$ cat src/rtl/alu_ctrl_md.sv
// RV32I ALU control decoder with an iterative shift-add / restoring-division M-extension engine.
// Build option: define ALU_MDIV_DIV_EN to include the divider; otherwise divide ops decode as illegal.
module alu_ctrl_md #(
  parameter int XLEN = 32
) (
  input  logic            clk,
  input  logic            rst_n,
  input  logic            in_valid,
  input  logic            flush,
  input  logic [6:0]      opcode,
  input  logic [6:0]      funct7,
  input  logic [2:0]      funct3,
  input  logic [1:0]      alu_op,
  input  logic [XLEN-1:0] op_a,
  input  logic [XLEN-1:0] op_b,
  output logic [3:0]      alu_control,
  output logic            is_md,
  output logic            stall,
  output logic            md_done,
  output logic [XLEN-1:0] md_result,
  output logic            illegal_op
);

  localparam int CW = $clog2(XLEN);
  localparam logic [CW-1:0] LAST = CW'(XLEN - 1);

  localparam logic [6:0] OPC_R   = 7'b0110011;
  localparam logic [6:0] F7_BASE = 7'b0000000;
  localparam logic [6:0] F7_ALT  = 7'b0100000;
  localparam logic [6:0] F7_MD   = 7'b0000001;

  localparam logic [3:0] ALU_AND  = 4'b0000;
  localparam logic [3:0] ALU_OR   = 4'b0001;
  localparam logic [3:0] ALU_ADD  = 4'b0010;
  localparam logic [3:0] ALU_XOR  = 4'b0011;
  localparam logic [3:0] ALU_SLL  = 4'b0100;
  localparam logic [3:0] ALU_SRL  = 4'b0101;
  localparam logic [3:0] ALU_SUB  = 4'b0110;
  localparam logic [3:0] ALU_SLT  = 4'b0111;
  localparam logic [3:0] ALU_SLTU = 4'b1000;
  localparam logic [3:0] ALU_SRA  = 4'b1101;

  typedef enum logic [1:0] {
    S_IDLE = 2'd0,
    S_MUL  = 2'd1,
`ifdef ALU_MDIV_DIV_EN
    S_DIV  = 2'd2,
`endif
    S_DONE = 2'd3
  } state_t;

  state_t state, state_d;

  logic [CW-1:0]     cnt;
  logic [2*XLEN-1:0] acc, acc_next, mul_next, prod_fix;
  logic [XLEN:0]     mul_sum;
  logic [XLEN-1:0]   opb_mag, mag_a, mag_b, fin_res;
  logic              res_neg, alt, neg_d, alt_d;
  logic              a_signed, b_signed, sign_a, sign_b;
  logic              md_ok, start, busy;

  // ---------------- decode ----------------
  always_comb begin
    is_md       = (opcode == OPC_R) && (funct7 == F7_MD) && (alu_op == 2'b10);
    alu_control = ALU_ADD;
    illegal_op  = 1'b0;
    case (alu_op)
      2'b00: alu_control = ALU_ADD;
      2'b01: alu_control = ALU_SUB;
      2'b11: begin
        alu_control = ALU_AND;
        illegal_op  = 1'b1;
      end
      default: begin
        if (!is_md) begin
          case (funct3)
            3'b000:  alu_control = (opcode == OPC_R && funct7 == F7_ALT) ? ALU_SUB : ALU_ADD;
            3'b001:  alu_control = ALU_SLL;
            3'b010:  alu_control = ALU_SLT;
            3'b011:  alu_control = ALU_SLTU;
            3'b100:  alu_control = ALU_XOR;
            3'b101:  alu_control = (funct7 == F7_ALT) ? ALU_SRA : ALU_SRL;
            3'b110:  alu_control = ALU_OR;
            default: alu_control = ALU_AND;
          endcase
        end
      end
    endcase
    if (opcode == OPC_R && funct7 != F7_BASE && funct7 != F7_ALT && funct7 != F7_MD)
      illegal_op = 1'b1;
`ifndef ALU_MDIV_DIV_EN
    if (is_md && funct3[2])
      illegal_op = 1'b1;
`endif
  end

`ifdef ALU_MDIV_DIV_EN
  assign md_ok = 1'b1;
`else
  assign md_ok = ~funct3[2];
`endif

  // Handshake: the pipeline holds inputs stable while stall=1; md_done marks a one-cycle valid md_result.
  assign stall   = in_valid & is_md & md_ok & (state != S_DONE);
  assign md_done = (state == S_DONE);
  assign start   = in_valid & is_md & md_ok & ~flush & (state == S_IDLE);

  // ---------------- operand preparation ----------------
  assign a_signed = funct3[2] ? ~funct3[0] : (funct3[1:0] != 2'b11);
  assign b_signed = funct3[2] ? ~funct3[0] : ~funct3[1];
  assign sign_a   = a_signed & op_a[XLEN-1];
  assign sign_b   = b_signed & op_b[XLEN-1];
  assign mag_a    = sign_a ? -op_a : op_a;
  assign mag_b    = sign_b ? -op_b : op_b;
  // Remainder takes the dividend sign; products and quotients take sign_a^sign_b.
  assign neg_d    = (funct3[2] & funct3[1]) ? sign_a : (sign_a ^ sign_b);
  assign alt_d    = funct3[2] ? funct3[1] : (funct3[1:0] != 2'b00);

  // ---------------- iteration datapath ----------------
  assign mul_sum  = {1'b0, acc[2*XLEN-1:XLEN]} + (acc[0] ? {1'b0, opb_mag} : '0);
  assign mul_next = {mul_sum, acc[XLEN-1:1]};
  assign prod_fix = res_neg ? -acc_next : acc_next;

`ifdef ALU_MDIV_DIV_EN
  logic [XLEN:0]   div_shift, div_diff;
  logic [2*XLEN-1:0] div_next;
  logic [XLEN-1:0] div_pick, spec_res;
  logic            div_zero, div_ovf, special;

  // acc holds {remainder, dividend/quotient}; the top XLEN+1 bits are the shifted partial remainder.
  assign div_shift = acc[2*XLEN-1:XLEN-1];
  assign div_diff  = div_shift - {1'b0, opb_mag};
  assign div_next  = div_diff[XLEN] ? {div_shift[XLEN-1:0], acc[XLEN-2:0], 1'b0}
                                    : {div_diff[XLEN-1:0],  acc[XLEN-2:0], 1'b1};
  assign acc_next  = (state == S_DIV) ? div_next : mul_next;
  assign div_pick  = alt ? acc_next[2*XLEN-1:XLEN] : acc_next[XLEN-1:0];
  assign busy      = (state == S_MUL) || (state == S_DIV);

  assign div_zero  = (op_b == '0);
  assign div_ovf   = ~funct3[0] & (op_a == {1'b1, {(XLEN-1){1'b0}}}) & (&op_b);
  assign special   = funct3[2] & (div_zero | div_ovf);
  assign spec_res  = div_zero ? (funct3[1] ? op_a : '1) : (funct3[1] ? '0 : op_a);

  always_comb begin
    fin_res = alt ? prod_fix[2*XLEN-1:XLEN] : prod_fix[XLEN-1:0];
    if (state == S_DIV)
      fin_res = res_neg ? -div_pick : div_pick;
  end
`else
  assign acc_next = mul_next;
  assign busy     = (state == S_MUL);
  assign fin_res  = alt ? prod_fix[2*XLEN-1:XLEN] : prod_fix[XLEN-1:0];
`endif

  // ---------------- FSM ----------------
  always_ff @(posedge clk or negedge rst_n) begin
    if (!rst_n) state <= S_IDLE;
    else        state <= state_d;
  end

  always_comb begin
    state_d = state;
    case (state)
      S_IDLE: begin
        if (start) state_d = S_MUL;
`ifdef ALU_MDIV_DIV_EN
        if (start && funct3[2]) state_d = special ? S_DONE : S_DIV;
`endif
      end
      S_MUL:   if (cnt == LAST) state_d = S_DONE;
`ifdef ALU_MDIV_DIV_EN
      S_DIV:   if (cnt == LAST) state_d = S_DONE;
`endif
      S_DONE:  state_d = S_IDLE;
      default: state_d = S_IDLE;
    endcase
    if (flush) state_d = S_IDLE;
  end

  always_ff @(posedge clk or negedge rst_n) begin
    if (!rst_n) begin
      cnt       <= '0;
      acc       <= '0;
      opb_mag   <= '0;
      res_neg   <= 1'b0;
      alt       <= 1'b0;
      md_result <= '0;
    end else if (!flush) begin
      if (start) begin
        cnt     <= '0;
        acc     <= {{XLEN{1'b0}}, mag_a};
        opb_mag <= mag_b;
        res_neg <= neg_d;
        alt     <= alt_d;
`ifdef ALU_MDIV_DIV_EN
        if (special) md_result <= spec_res;
`endif
      end else if (busy) begin
        acc <= acc_next;
        cnt <= cnt + CW'(1);
        if (cnt == LAST) md_result <= fin_res;
      end
    end
  end

endmodule

$ cat config.mk
export PLATFORM = ihp-sg13g2
export DESIGN_NAME = alu_ctrl_md
export DESIGN_NICKNAME = d
export VERILOG_FILES = /design/src/rtl/alu_ctrl_md.sv
export SDC_FILE = /design/constraint.sdc
export NUM_CORES = 1
export LEC_CHECK = 0
export ABC_AREA = 1
export BUFFER_PORTS_ARGS = -buffer_cell sg13g2_buf_2
export CAP_MARGIN = 10
export CORE_ASPECT_RATIO = 0.7
export CORE_MARGIN = 22
export CORE_UTILIZATION = 60
export DETAILED_ROUTE_END_ITERATION = 16
export PLACE_DENSITY = 0.88
export SLEW_MARGIN = 5
export SYNTH_ARGS = -nofsm -noshare
export SYNTH_HDL_FRONTEND = slang
export SYNTH_SLANG_ARGS = --single-unit
$ cat constraint.sdc
create_clock -name clk -period 4 [get_ports clk]
set_input_delay 0.2 -clock clk [delete_from_list [all_inputs] [get_ports clk]]
set_output_delay 0.2 -clock clk [all_outputs]
set_load 0.02 [all_outputs]
==> results.toml, run 1 <==
[run_status]
status = "finished, violations left"
violations = "fanout limit, setup timing"

[global_route]
overflow = 0
grt_max_degree = 17
grt_pass1_wl_microns = 63100
first_global_vias = 9881
grt_use_total_pct = 11.3
antenna_found_initial = 0

[sta]
rsz0062_at_grt = "yes"
post-route-min-period_ns = 4.00
slew_headroom_pct = 88.0
hold_viol_final = 0
min_period_over_period_pct = 100
drv_fanout = 1
tightest_slew_ns = 0.300
slew_viol_final = 0
finalSetupViolations = 1
fin_skew_ns = 0.00907
fin_ws_ns = -0.000110
max_freq_mhz = 250

[critical_path]
r2r_slack_ns = -0.0001
cp-start-kind = "flip-flop"
crit_buf_inv = 2
cpMaxStageDelayCell = "nand4_1"
critical-path-top-delay-family = "simple AND/OR/NAND/NOR gates"
r2r_start = "acc[1]"
required_ns = 4.24
critical_path.max_fanout = 4
cp-end-kind = "flip-flop"
crit_path_frequent_cell = "nor3_2"
max_stage_delay_ns = 0.20
critPathArrivalTime_ns = 4.24
setup.worst_path.class = "flip-flop to flip-flop"
startpoint = "acc[1]"

[pwr]
total_power_w = 0.00359
vdd_ir_drop_max_mv = 2.29
power_density_mw_per_mm2 = 173
p_leak_nw = 630

[clocking]
tritoncts = "done"
clk_path_buf_depth = 3
cts.clk_slew.worst_paths_ns = 0.03
worstSkewPairLatency_ns = 0.37
htreeDepth = 5
clock-root-buffer = "buf_8"
numCtsBuffers = 49
cts.sinks = 137

[cells_and_area]
synthToLayoutAreaGrowth_pct = 18.4
antennaDiodeCount = 0
fin_cells = 1645
drive_above_1_share_pct = 12.1
nNetsFinal = 1725
fillers = 1277

[synthesis]
synth_seq_cells = 137
synth.avg_cell_area_sq_um = 12.6
netlist.area_leader.share_pct = 38.3
netlist_instances = 1389
yosys.area.top_type = "dfrbpq_1"
synth_cell_types = 31
synth_nets = 1476
ys_top_cells_by_area = "dfrbpq_1, o21ai_1, nand2_1"
yosysMostFrequentCell = "o21ai_1"
synth_flop_cell = "dfrbpq_1"
synth_seq_area_share_pct = 38.3
synth_common_cells = "o21ai_1, inv_1, nand2_1, nor2_1, dfrbpq_1"
syn_area_sq_mm = 0.0175
synth_warnings = 1

[place]
dp.cells = 1556
place_congestion = 0.558
dpl.hpwl_microns = 30500
numPortBuffers = 126

[floorplan]
core-area_sq_mm = 0.0285
rows = 37
die_h_microns = 187
dieArea_sq_mm = 0.0465
start_util_pct = 61.5
top_level_ports = 127
nWellTaps = 0
die_w_microns = 248

[drt]
drt_iter0_markers = 752
drt-metal2-wl_microns = 20400
routed_wl_microns = 40400
ant_nets = 0
route.metal3.wl_microns = 17000
viasPerCell = 6.30
dr_total_vias = 10400
drt_first_pass_iters = 5
wl_per_cell_microns = 24.5
wl_metal4_microns = 2880
drc = 0

[min_path]
min_path_type = "input port to flip-flop"
worstHoldStart = "op_b[0]"

[run]
drv_cap = 0
[placed cells by master (no fill, tap or decap), drive strengths merged, types with 10 or more instances in the layout]
cell type	n
a22oi	31
a21oi	117
xor2	29
inv	210
dfrbpq	137
nor3	55
nand2	188
nand2b	25
nand3b	10
nand3	41
o21ai	221
buf	310
nor2	144
xnor2	89
[per-layer routing]
layer / vias up / part of all wire, % / track usage [%]
Metal1: 5129 / - / -
Metal2: 4693 / 50 / 29.1
Metal3: 526 / 42 / 17.2
Metal4: 10 / 7.1 / 0.379
Metal5: - / 0.17 / 0
[timing repair]
| action | CTS | global route |
|---|---|---|
| hold endpoints to repair | 1 | 0 |
| setup buffers | 3 | 27 |
| endpoints found under the setup margin | 5 | 9 |
| resized for setup | 0 | 5 |
| hold buffers | 1 | 0 |
| pin swaps | 4 | 21 |
[through the flow]
step	utilization, %	setup TNS, ns	hold WS [ns]	area [sq um]	worst slack [ns]
3_3_place_gp	66.5	0	0.279	19000	0.355
3_5_place_dp	66.5	-0.0447	0.283	19000	-0.0310
6_report	72.8	-0.000110	0.0488	20800	-0.000110
4_1_cts	72.1	0	0.0299	20600	0.0387
2_1_floorplan	-	0	0.267	17500	0.833
5_1_grt	72.8	-1.20	0.0368	20800	-0.244
[worst reg2reg max path, delay by kind of cell, from the launching register on]
kind,cells,stage delay (ns)
flip-flops,1,0.19
XOR/XNOR,1,0.08
buffers and inverters,2,0.17
AND/OR/NAND/NOR,24,3.36
AO/OA/AOI/OAI,1,0.09
[power by group]
| part | total [W] | internal [W] | switching [W] |
|---|---|---|---|
| sequential | 0.00174 | 0.00174 | 0.000000107 |
| combinational | 0.000137 | 0.0000599 | 0.0000765 |
| clock | 0.00172 | 0.00119 | 0.000526 |
| total | 0.00359 | 0.00299 | 0.000602 |
[final cells by class]
cell class                      instances  area, sq um  share of cell area, %
Clock buffer                           49         1500                   7.24
Clock inverter                          9         49.0                  0.236
Inverter                              201         1100                   5.30
Multi-Input combinational cell        987         9270                   44.6
Sequential cell                       137         6720                   32.3
Timing Repair Buffer                  262         2140                   10.3
[state kept, by name, indices dropped and copies added, names as in the netlist]
register	count
alt	1
cnt	5
opb_mag	32
md_result	32
state	2
res_neg	1
acc	64
[path summary, 6_finish.rpt]
kind / endpoint / cells after the start
setup / recovery: md_result[29] / 28
hold / removal: opb_mag[0] / 3
setup reg to reg: md_result[29] / 28
hold reg to reg: opb_mag[17] / 2
max in group asynchronous: acc[63] / 5
min in group asynchronous: opb_mag[6] / 1
[logic make-up (layout without fill, tap and decap cells)]
group	after synthesis	count (layout)	share of synthesized area, %
AND/OR/NAND/NOR	492	492	23.0
AO/OA/AOI/OAI	377	377	20.0
buffers and inverters	265	521	9.00
flip-flops	137	137	38.3
XOR/XNOR	118	118	9.76
Power figures use the tool's default switching activity.
==> inputs of run 2 (changes only) <==
BUFFER_PORTS_ARGS = default   (was -buffer_cell sg13g2_buf_2)
CORE_UTILIZATION = 63   (was 60)
DONT_BUFFER_PORTS = 1   (was default)
PLACE_DENSITY = 0.86   (was 0.88)
==> results.toml, run 2 (same netlist as run 1, synthesis figures left out) <==
[drt]
route.metal3.wl_microns = 16600
viasPerCell = 6.42
wl_metal4_microns = 2280
drt_iter0_markers = 727
routed_wl_microns = 39000
wl_per_cell_microns = 25.5
dr_total_vias = 9813
drt_first_pass_iters = 5
top_layer = "Metal5"
drc = 0
ant_nets = 0
drt-metal2-wl_microns = 20200

[global_route]
grt_max_degree = 138
overflow = 0
grt_use_total_pct = 11.2
antenna_found_initial = 0
grt_pass1_wl_microns = 59800
first_global_vias = 9360

[sta]
timing.hold.ws_ns = -0.0541
fin_skew_ns = 0.0125
tightest_slew_ns = 0.484
min_period_over_period_pct = 100
fin_ws_ns = -0.0175
finalSetupTns_ns = -0.0310
slew_headroom_pct = 80.7
max_freq_mhz = 249
finalSetupViolations = 2
slew_viol_final = 0
drv_fanout = 2
post-route-min-period_ns = 4.02
rsz0062_at_grt = "yes"
hold_viol_final = 47

[place]
place_congestion = 0.560
numPortBuffers = 0
dpl.hpwl_microns = 28400

[cells_and_area]
drive_above_1_share_pct = 4.91
layout_common_cells = "o21ai_1, inv_1, nand2_1"
largest_reg_flops = 64
top_regs = "acc x64, md_result x32, opb_mag x32"
antennaDiodeCount = 0
fillers = 1268
final_common_cell = "o21ai_1"
largest_register = "acc"
synthToLayoutAreaGrowth_pct = 14.2
utilization_pct = 73.9
nNetsFinal = 1608

[floorplan]
dieArea_sq_mm = 0.0447
die_h_microns = 184
core-area_sq_mm = 0.0271
nWellTaps = 0
die_w_microns = 243
start_util_pct = 64.7
rows = 36
top_level_ports = 127

[critical_path]
worstRegToRegCells = 29
r2r_slack_ns = -0.02
r2r_start = "acc[1]"
critPathArrivalTime_ns = 4.27
critical_path.max_fanout = 4
required_ns = 4.25
critical-path-top-delay-family = "simple AND/OR/NAND/NOR gates"
cp-end-kind = "flip-flop"
crit_buf_inv = 3
cp-start-kind = "flip-flop"
crit_path_frequent_cell = "nor3_2"
cpMaxStageDelayCell = "nand3_1"
setup.worst_path.class = "flip-flop to flip-flop"
max_stage_delay_ns = 0.21
r2r_end = "md_result[29]"

[clocking]
worstSkewPairLatency_ns = 0.37
clock-root-buffer = "buf_8"
cts.sinks = 137
numCtsBuffers = 49
clk_path_buf_depth = 3
tritoncts = "done"
cts.clk_slew.worst_paths_ns = 0.03
htreeDepth = 5

[run_status]
violations = "hold timing, fanout limit, setup timing"
status = "finished, violations left"

[pwr]
power_density_mw_per_mm2 = 178
p_leak_nw = 570
vdd_ir_drop_max_mv = 8.15

[min_path]
min_path_type = "input port to asynchronous set/reset pin"

[run]
drv_cap = 0
run 2: timing repair:
action | CTS | global route
setup endpoints to repair | 3 | 10
setup buffers | 1 | 28
hold buffers | 26 | 8
gates resized for setup | 0 | 5
cloned | 0 | 0
hold endpoints to repair | 25 | 6
pin swaps | 1 | 21
run 2: layer usage:
layer / global-route usage (%) / up-vias
Metal5: 0 / -
Metal4: 0.236 / 2
Metal3: 17.5 / 384
Metal2: 28.2 / 4529
Metal1: - / 4898
run 2: worst max path at each step:
| stage | start | to | slack [ns] | cells after the start |
|---|---|---|---|---|
| after floorplan | acc[2] | md_result[31] | 0.83 | 25 |
| after global placement | acc[2] | md_result[31] | 0.37 | 25 |
| after detailed placement | acc[1] | md_result[29] | 0.01 | 27 |
| after CTS | acc[2] | md_result[29] | 0.02 | 27 |
| after global routing | acc[1] | md_result[29] | -0.26 | 29 |
| final | acc[1] | md_result[29] | -0.02 | 29 |
run 2: worst reg2reg max path, delay by kind of cell, from the launching register on:
kind	cells	stage delay, ns
compound gates	1	0.07
xor+xnor	1	0.07
buf+inv	3	0.29
flops	1	0.20
simple gates	24	3.27
run 2: layout make-up:
class / count / area (sq um) / share of cell area [%]
Timing Repair Buffer: 145 / 1390 / 6.96
Clock inverter: 9 / 49.0 / 0.245
Inverter: 201 / 1100 / 5.49
Clock buffer: 49 / 1500 / 7.51
Multi-Input combinational cell: 987 / 9270 / 46.3
Sequential cell: 137 / 6720 / 33.5
run 2: power breakdown:
part | switching, W | total, W | internal, W
Sequential | 0.000000104 | 0.00174 | 0.00174
Clock | 0.000526 | 0.00172 | 0.00119
Combinational | 0.0000530 | 0.000107 | 0.0000535
Total | 0.000579 | 0.00356 | 0.00298
run 2: through the flow:
stage	hold slack [ns]	instances	total power, W	worst slack [ns]	cell area [sq um]
final	-0.0541	1528	0.00356	-0.0175	20000
after global routing	0.00118	1528	0.00364	-0.264	20000
after CTS	0.00198	1492	0.00354	0.0207	19600
after detailed placement	0.283	1407	0.00182	0.0144	17700
after global placement	0.279	1407	0.00182	0.367	17700
after floorplan	0.267	1389	0.00181	0.833	17500
==> inputs of run 3 (changes only) <==
CORE_MARGIN = 20   (was 22)
CTS_BUF_LIST = sg13g2_buf_4 sg13g2_buf_8   (was default)
PLACE_DENSITY = 0.82   (was 0.86)
==> results.toml, run 3 (same netlist as run 1, synthesis figures left out) <==
[critical_path]
cp-start-kind = "flip-flop"
cp-end-kind = "flip-flop"
setup.worst_path.class = "flip-flop to flip-flop"
worstRegToRegCells = 30
max_stage_delay_ns = 0.19
critical_path.max_fanout = 4
critPathArrivalTime_ns = 4.03
r2r_slack_ns = 0.15
crit_path_frequent_cell = "nor3_2"
r2r_start = "acc[1]"
r2r_end = "md_result[29]"
cpMaxStageDelayCell = "dfrbpq_2"
required_ns = 4.18

[run]
drv_cap = 0

[cells_and_area]
utilization_pct = 70.9
antennaDiodeCount = 0
nNetsFinal = 1584
design_area_sq_mm = 0.0192
largest_register = "acc"
largest_reg_flops = 64
top_regs = "acc x64, md_result x32, opb_mag x32"
synthToLayoutAreaGrowth_pct = 9.60
final_common_cell = "o21ai_1"
drive_above_1_share_pct = 4.79
layout_common_cells = "o21ai_1, inv_1, nand2_1"

[drt]
wl_per_cell_microns = 25.2
viasPerCell = 6.38
drc = 0
routed_wl_microns = 37900
dr_total_vias = 9596
ant_nets = 0
drt_first_pass_iters = 4
drt_iter0_markers = 611

[pwr]
clkPwrFrac_pct = 43.0
p_leak_nw = 597
p_switching_w = 0.000511
pwr-share-comb_pct = 2.6
total_power_w = 0.00319
vdd_ir_drop_max_mv = 4.04
seqPwrFrac_pct = 54.5
power_density_mw_per_mm2 = 166
intPower_w = 0.00267
switching_share_pct = 16.0

[sta]
slew_viol_final = 0
drv_fanout = 1
slew_headroom_pct = 82.0
max_freq_mhz = 260
hold_viol_final = 0
post-route-min-period_ns = 3.85
fin_skew_ns = 0.0211
finalSetupViolations = 0
min_period_over_period_pct = 96.3
finalSetupTns_ns = 0
rsz0062_at_grt = "yes"
timing.hold.ws_ns = 0.0219
tightest_slew_ns = 0.452

[run_status]
status = "finished, violations left"
violations = "fanout limit"

[floorplan]
top_level_ports = 127
nWellTaps = 0
start_util_pct = 64.7
die_w_microns = 239
rows = 36
dieArea_sq_mm = 0.0430
die_h_microns = 180
core-area_sq_mm = 0.0271

[min_path]
min_path_type = "input port to asynchronous set/reset pin"

[clocking]
cts.sinks = 137
clock-root-buffer = "buf_8"
clk_path_buf_depth = 3
tritoncts = "done"
numCtsBuffers = 49
cts.clk_slew.worst_paths_ns = 0.03
worstSkewPairLatency_ns = 0.31
htreeDepth = 5

[global_route]
grt_max_degree = 138
overflow = 0
grt_pass1_wl_microns = 57800
antenna_found_initial = 0
grt_use_total_pct = 11.2
first_global_vias = 9138

[place]
dpl.hpwl_microns = 28500
postPlaceCellArea_sq_mm = 0.0176
place_congestion = 0.589
numPortBuffers = 0
-- run 3: cell types whose count changed in the layout (fill, tap and decap cells not counted) --
cell	change
a21oi_1	+1
dlygate4sd3_1	-26
buf_2	-1
buf_16	-17
buf_1	+3
a21oi_2	-1
nand2_1	+1
buf_8	+16
buf_4	+1
nand2_2	-1
-- run 3: worst max path at each step --
stage / cells past startpoint / slack [ns] / from / to
finish: 30 / 0.15 / acc[1] / md_result[29]
global route: 30 / -0.15 / acc[1] / md_result[29]
CTS: 28 / 0.05 / acc[2] / md_result[29]
detailed placement: 27 / -0.02 / acc[1] / md_result[29]
global placement: 25 / 0.32 / acc[2] / md_result[31]
floorplan: 25 / 0.83 / acc[2] / md_result[31]
-- run 3: area by class of cell --
class,count,area [sq um]
clock buffer,49,1160
fill,1322,7880
multi-input combinational,987,9260
clock inverter,9,49.0
inverter,201,1100
sequential,137,6720
timing repair buffer,121,951
-- run 3: critical path: cells and delay by family, from the launching register on --
kind,cells,cell delay [ns]
buffers and inverters,4,0.39
AOI/OAI and AO/OA,1,0.07
xor gates and xnor gates,1,0.07
DFF,1,0.19
and+or+nand+nor,24,2.99
-- run 3: timing repair --
item / 4_1_cts / 5_1_grt
setup buffers: 3 / 33
resized for setup: 0 / 3
pin swaps: 3 / 20
setup endpoints to repair: 5 / 10
hold buffers: 0 / 7
hold endpoints to repair: 0 / 12
-- run 3: per-stage QoR --
stage	instances	worst slack, ns
detailed placement	1403	-0.0179
global route	1504	-0.145
floorplan	1389	0.833
CTS	1464	0.0489
finish	1504	0.148
global placement	1403	0.320
-- run 3: power by group through the flow --
stage / registers, W / logic [W] / clock network [W]
after floorplan: 0.00175 / 0.0000617 / 0
after global placement: 0.00175 / 0.0000738 / 0
after detailed placement: 0.00175 / 0.0000758 / 0
after CTS: 0.00174 / 0.0000762 / 0.00137
after global routing: 0.00173 / 0.0000896 / 0.00143
final: 0.00174 / 0.0000813 / 0.00137
-- run 3: layer usage --
layer | track usage, % | vias up | wire length (microns) | part of all wire (%)
Metal1 | - | 4841 | - | -
Metal2 | 28.2 | 4374 | 19400 | 51
Metal3 | 18.0 | 374 | 16500 | 43
Metal4 | 0 | 7 | 1980 | 5.2
Metal5 | 0 | - | 43 | 0.11
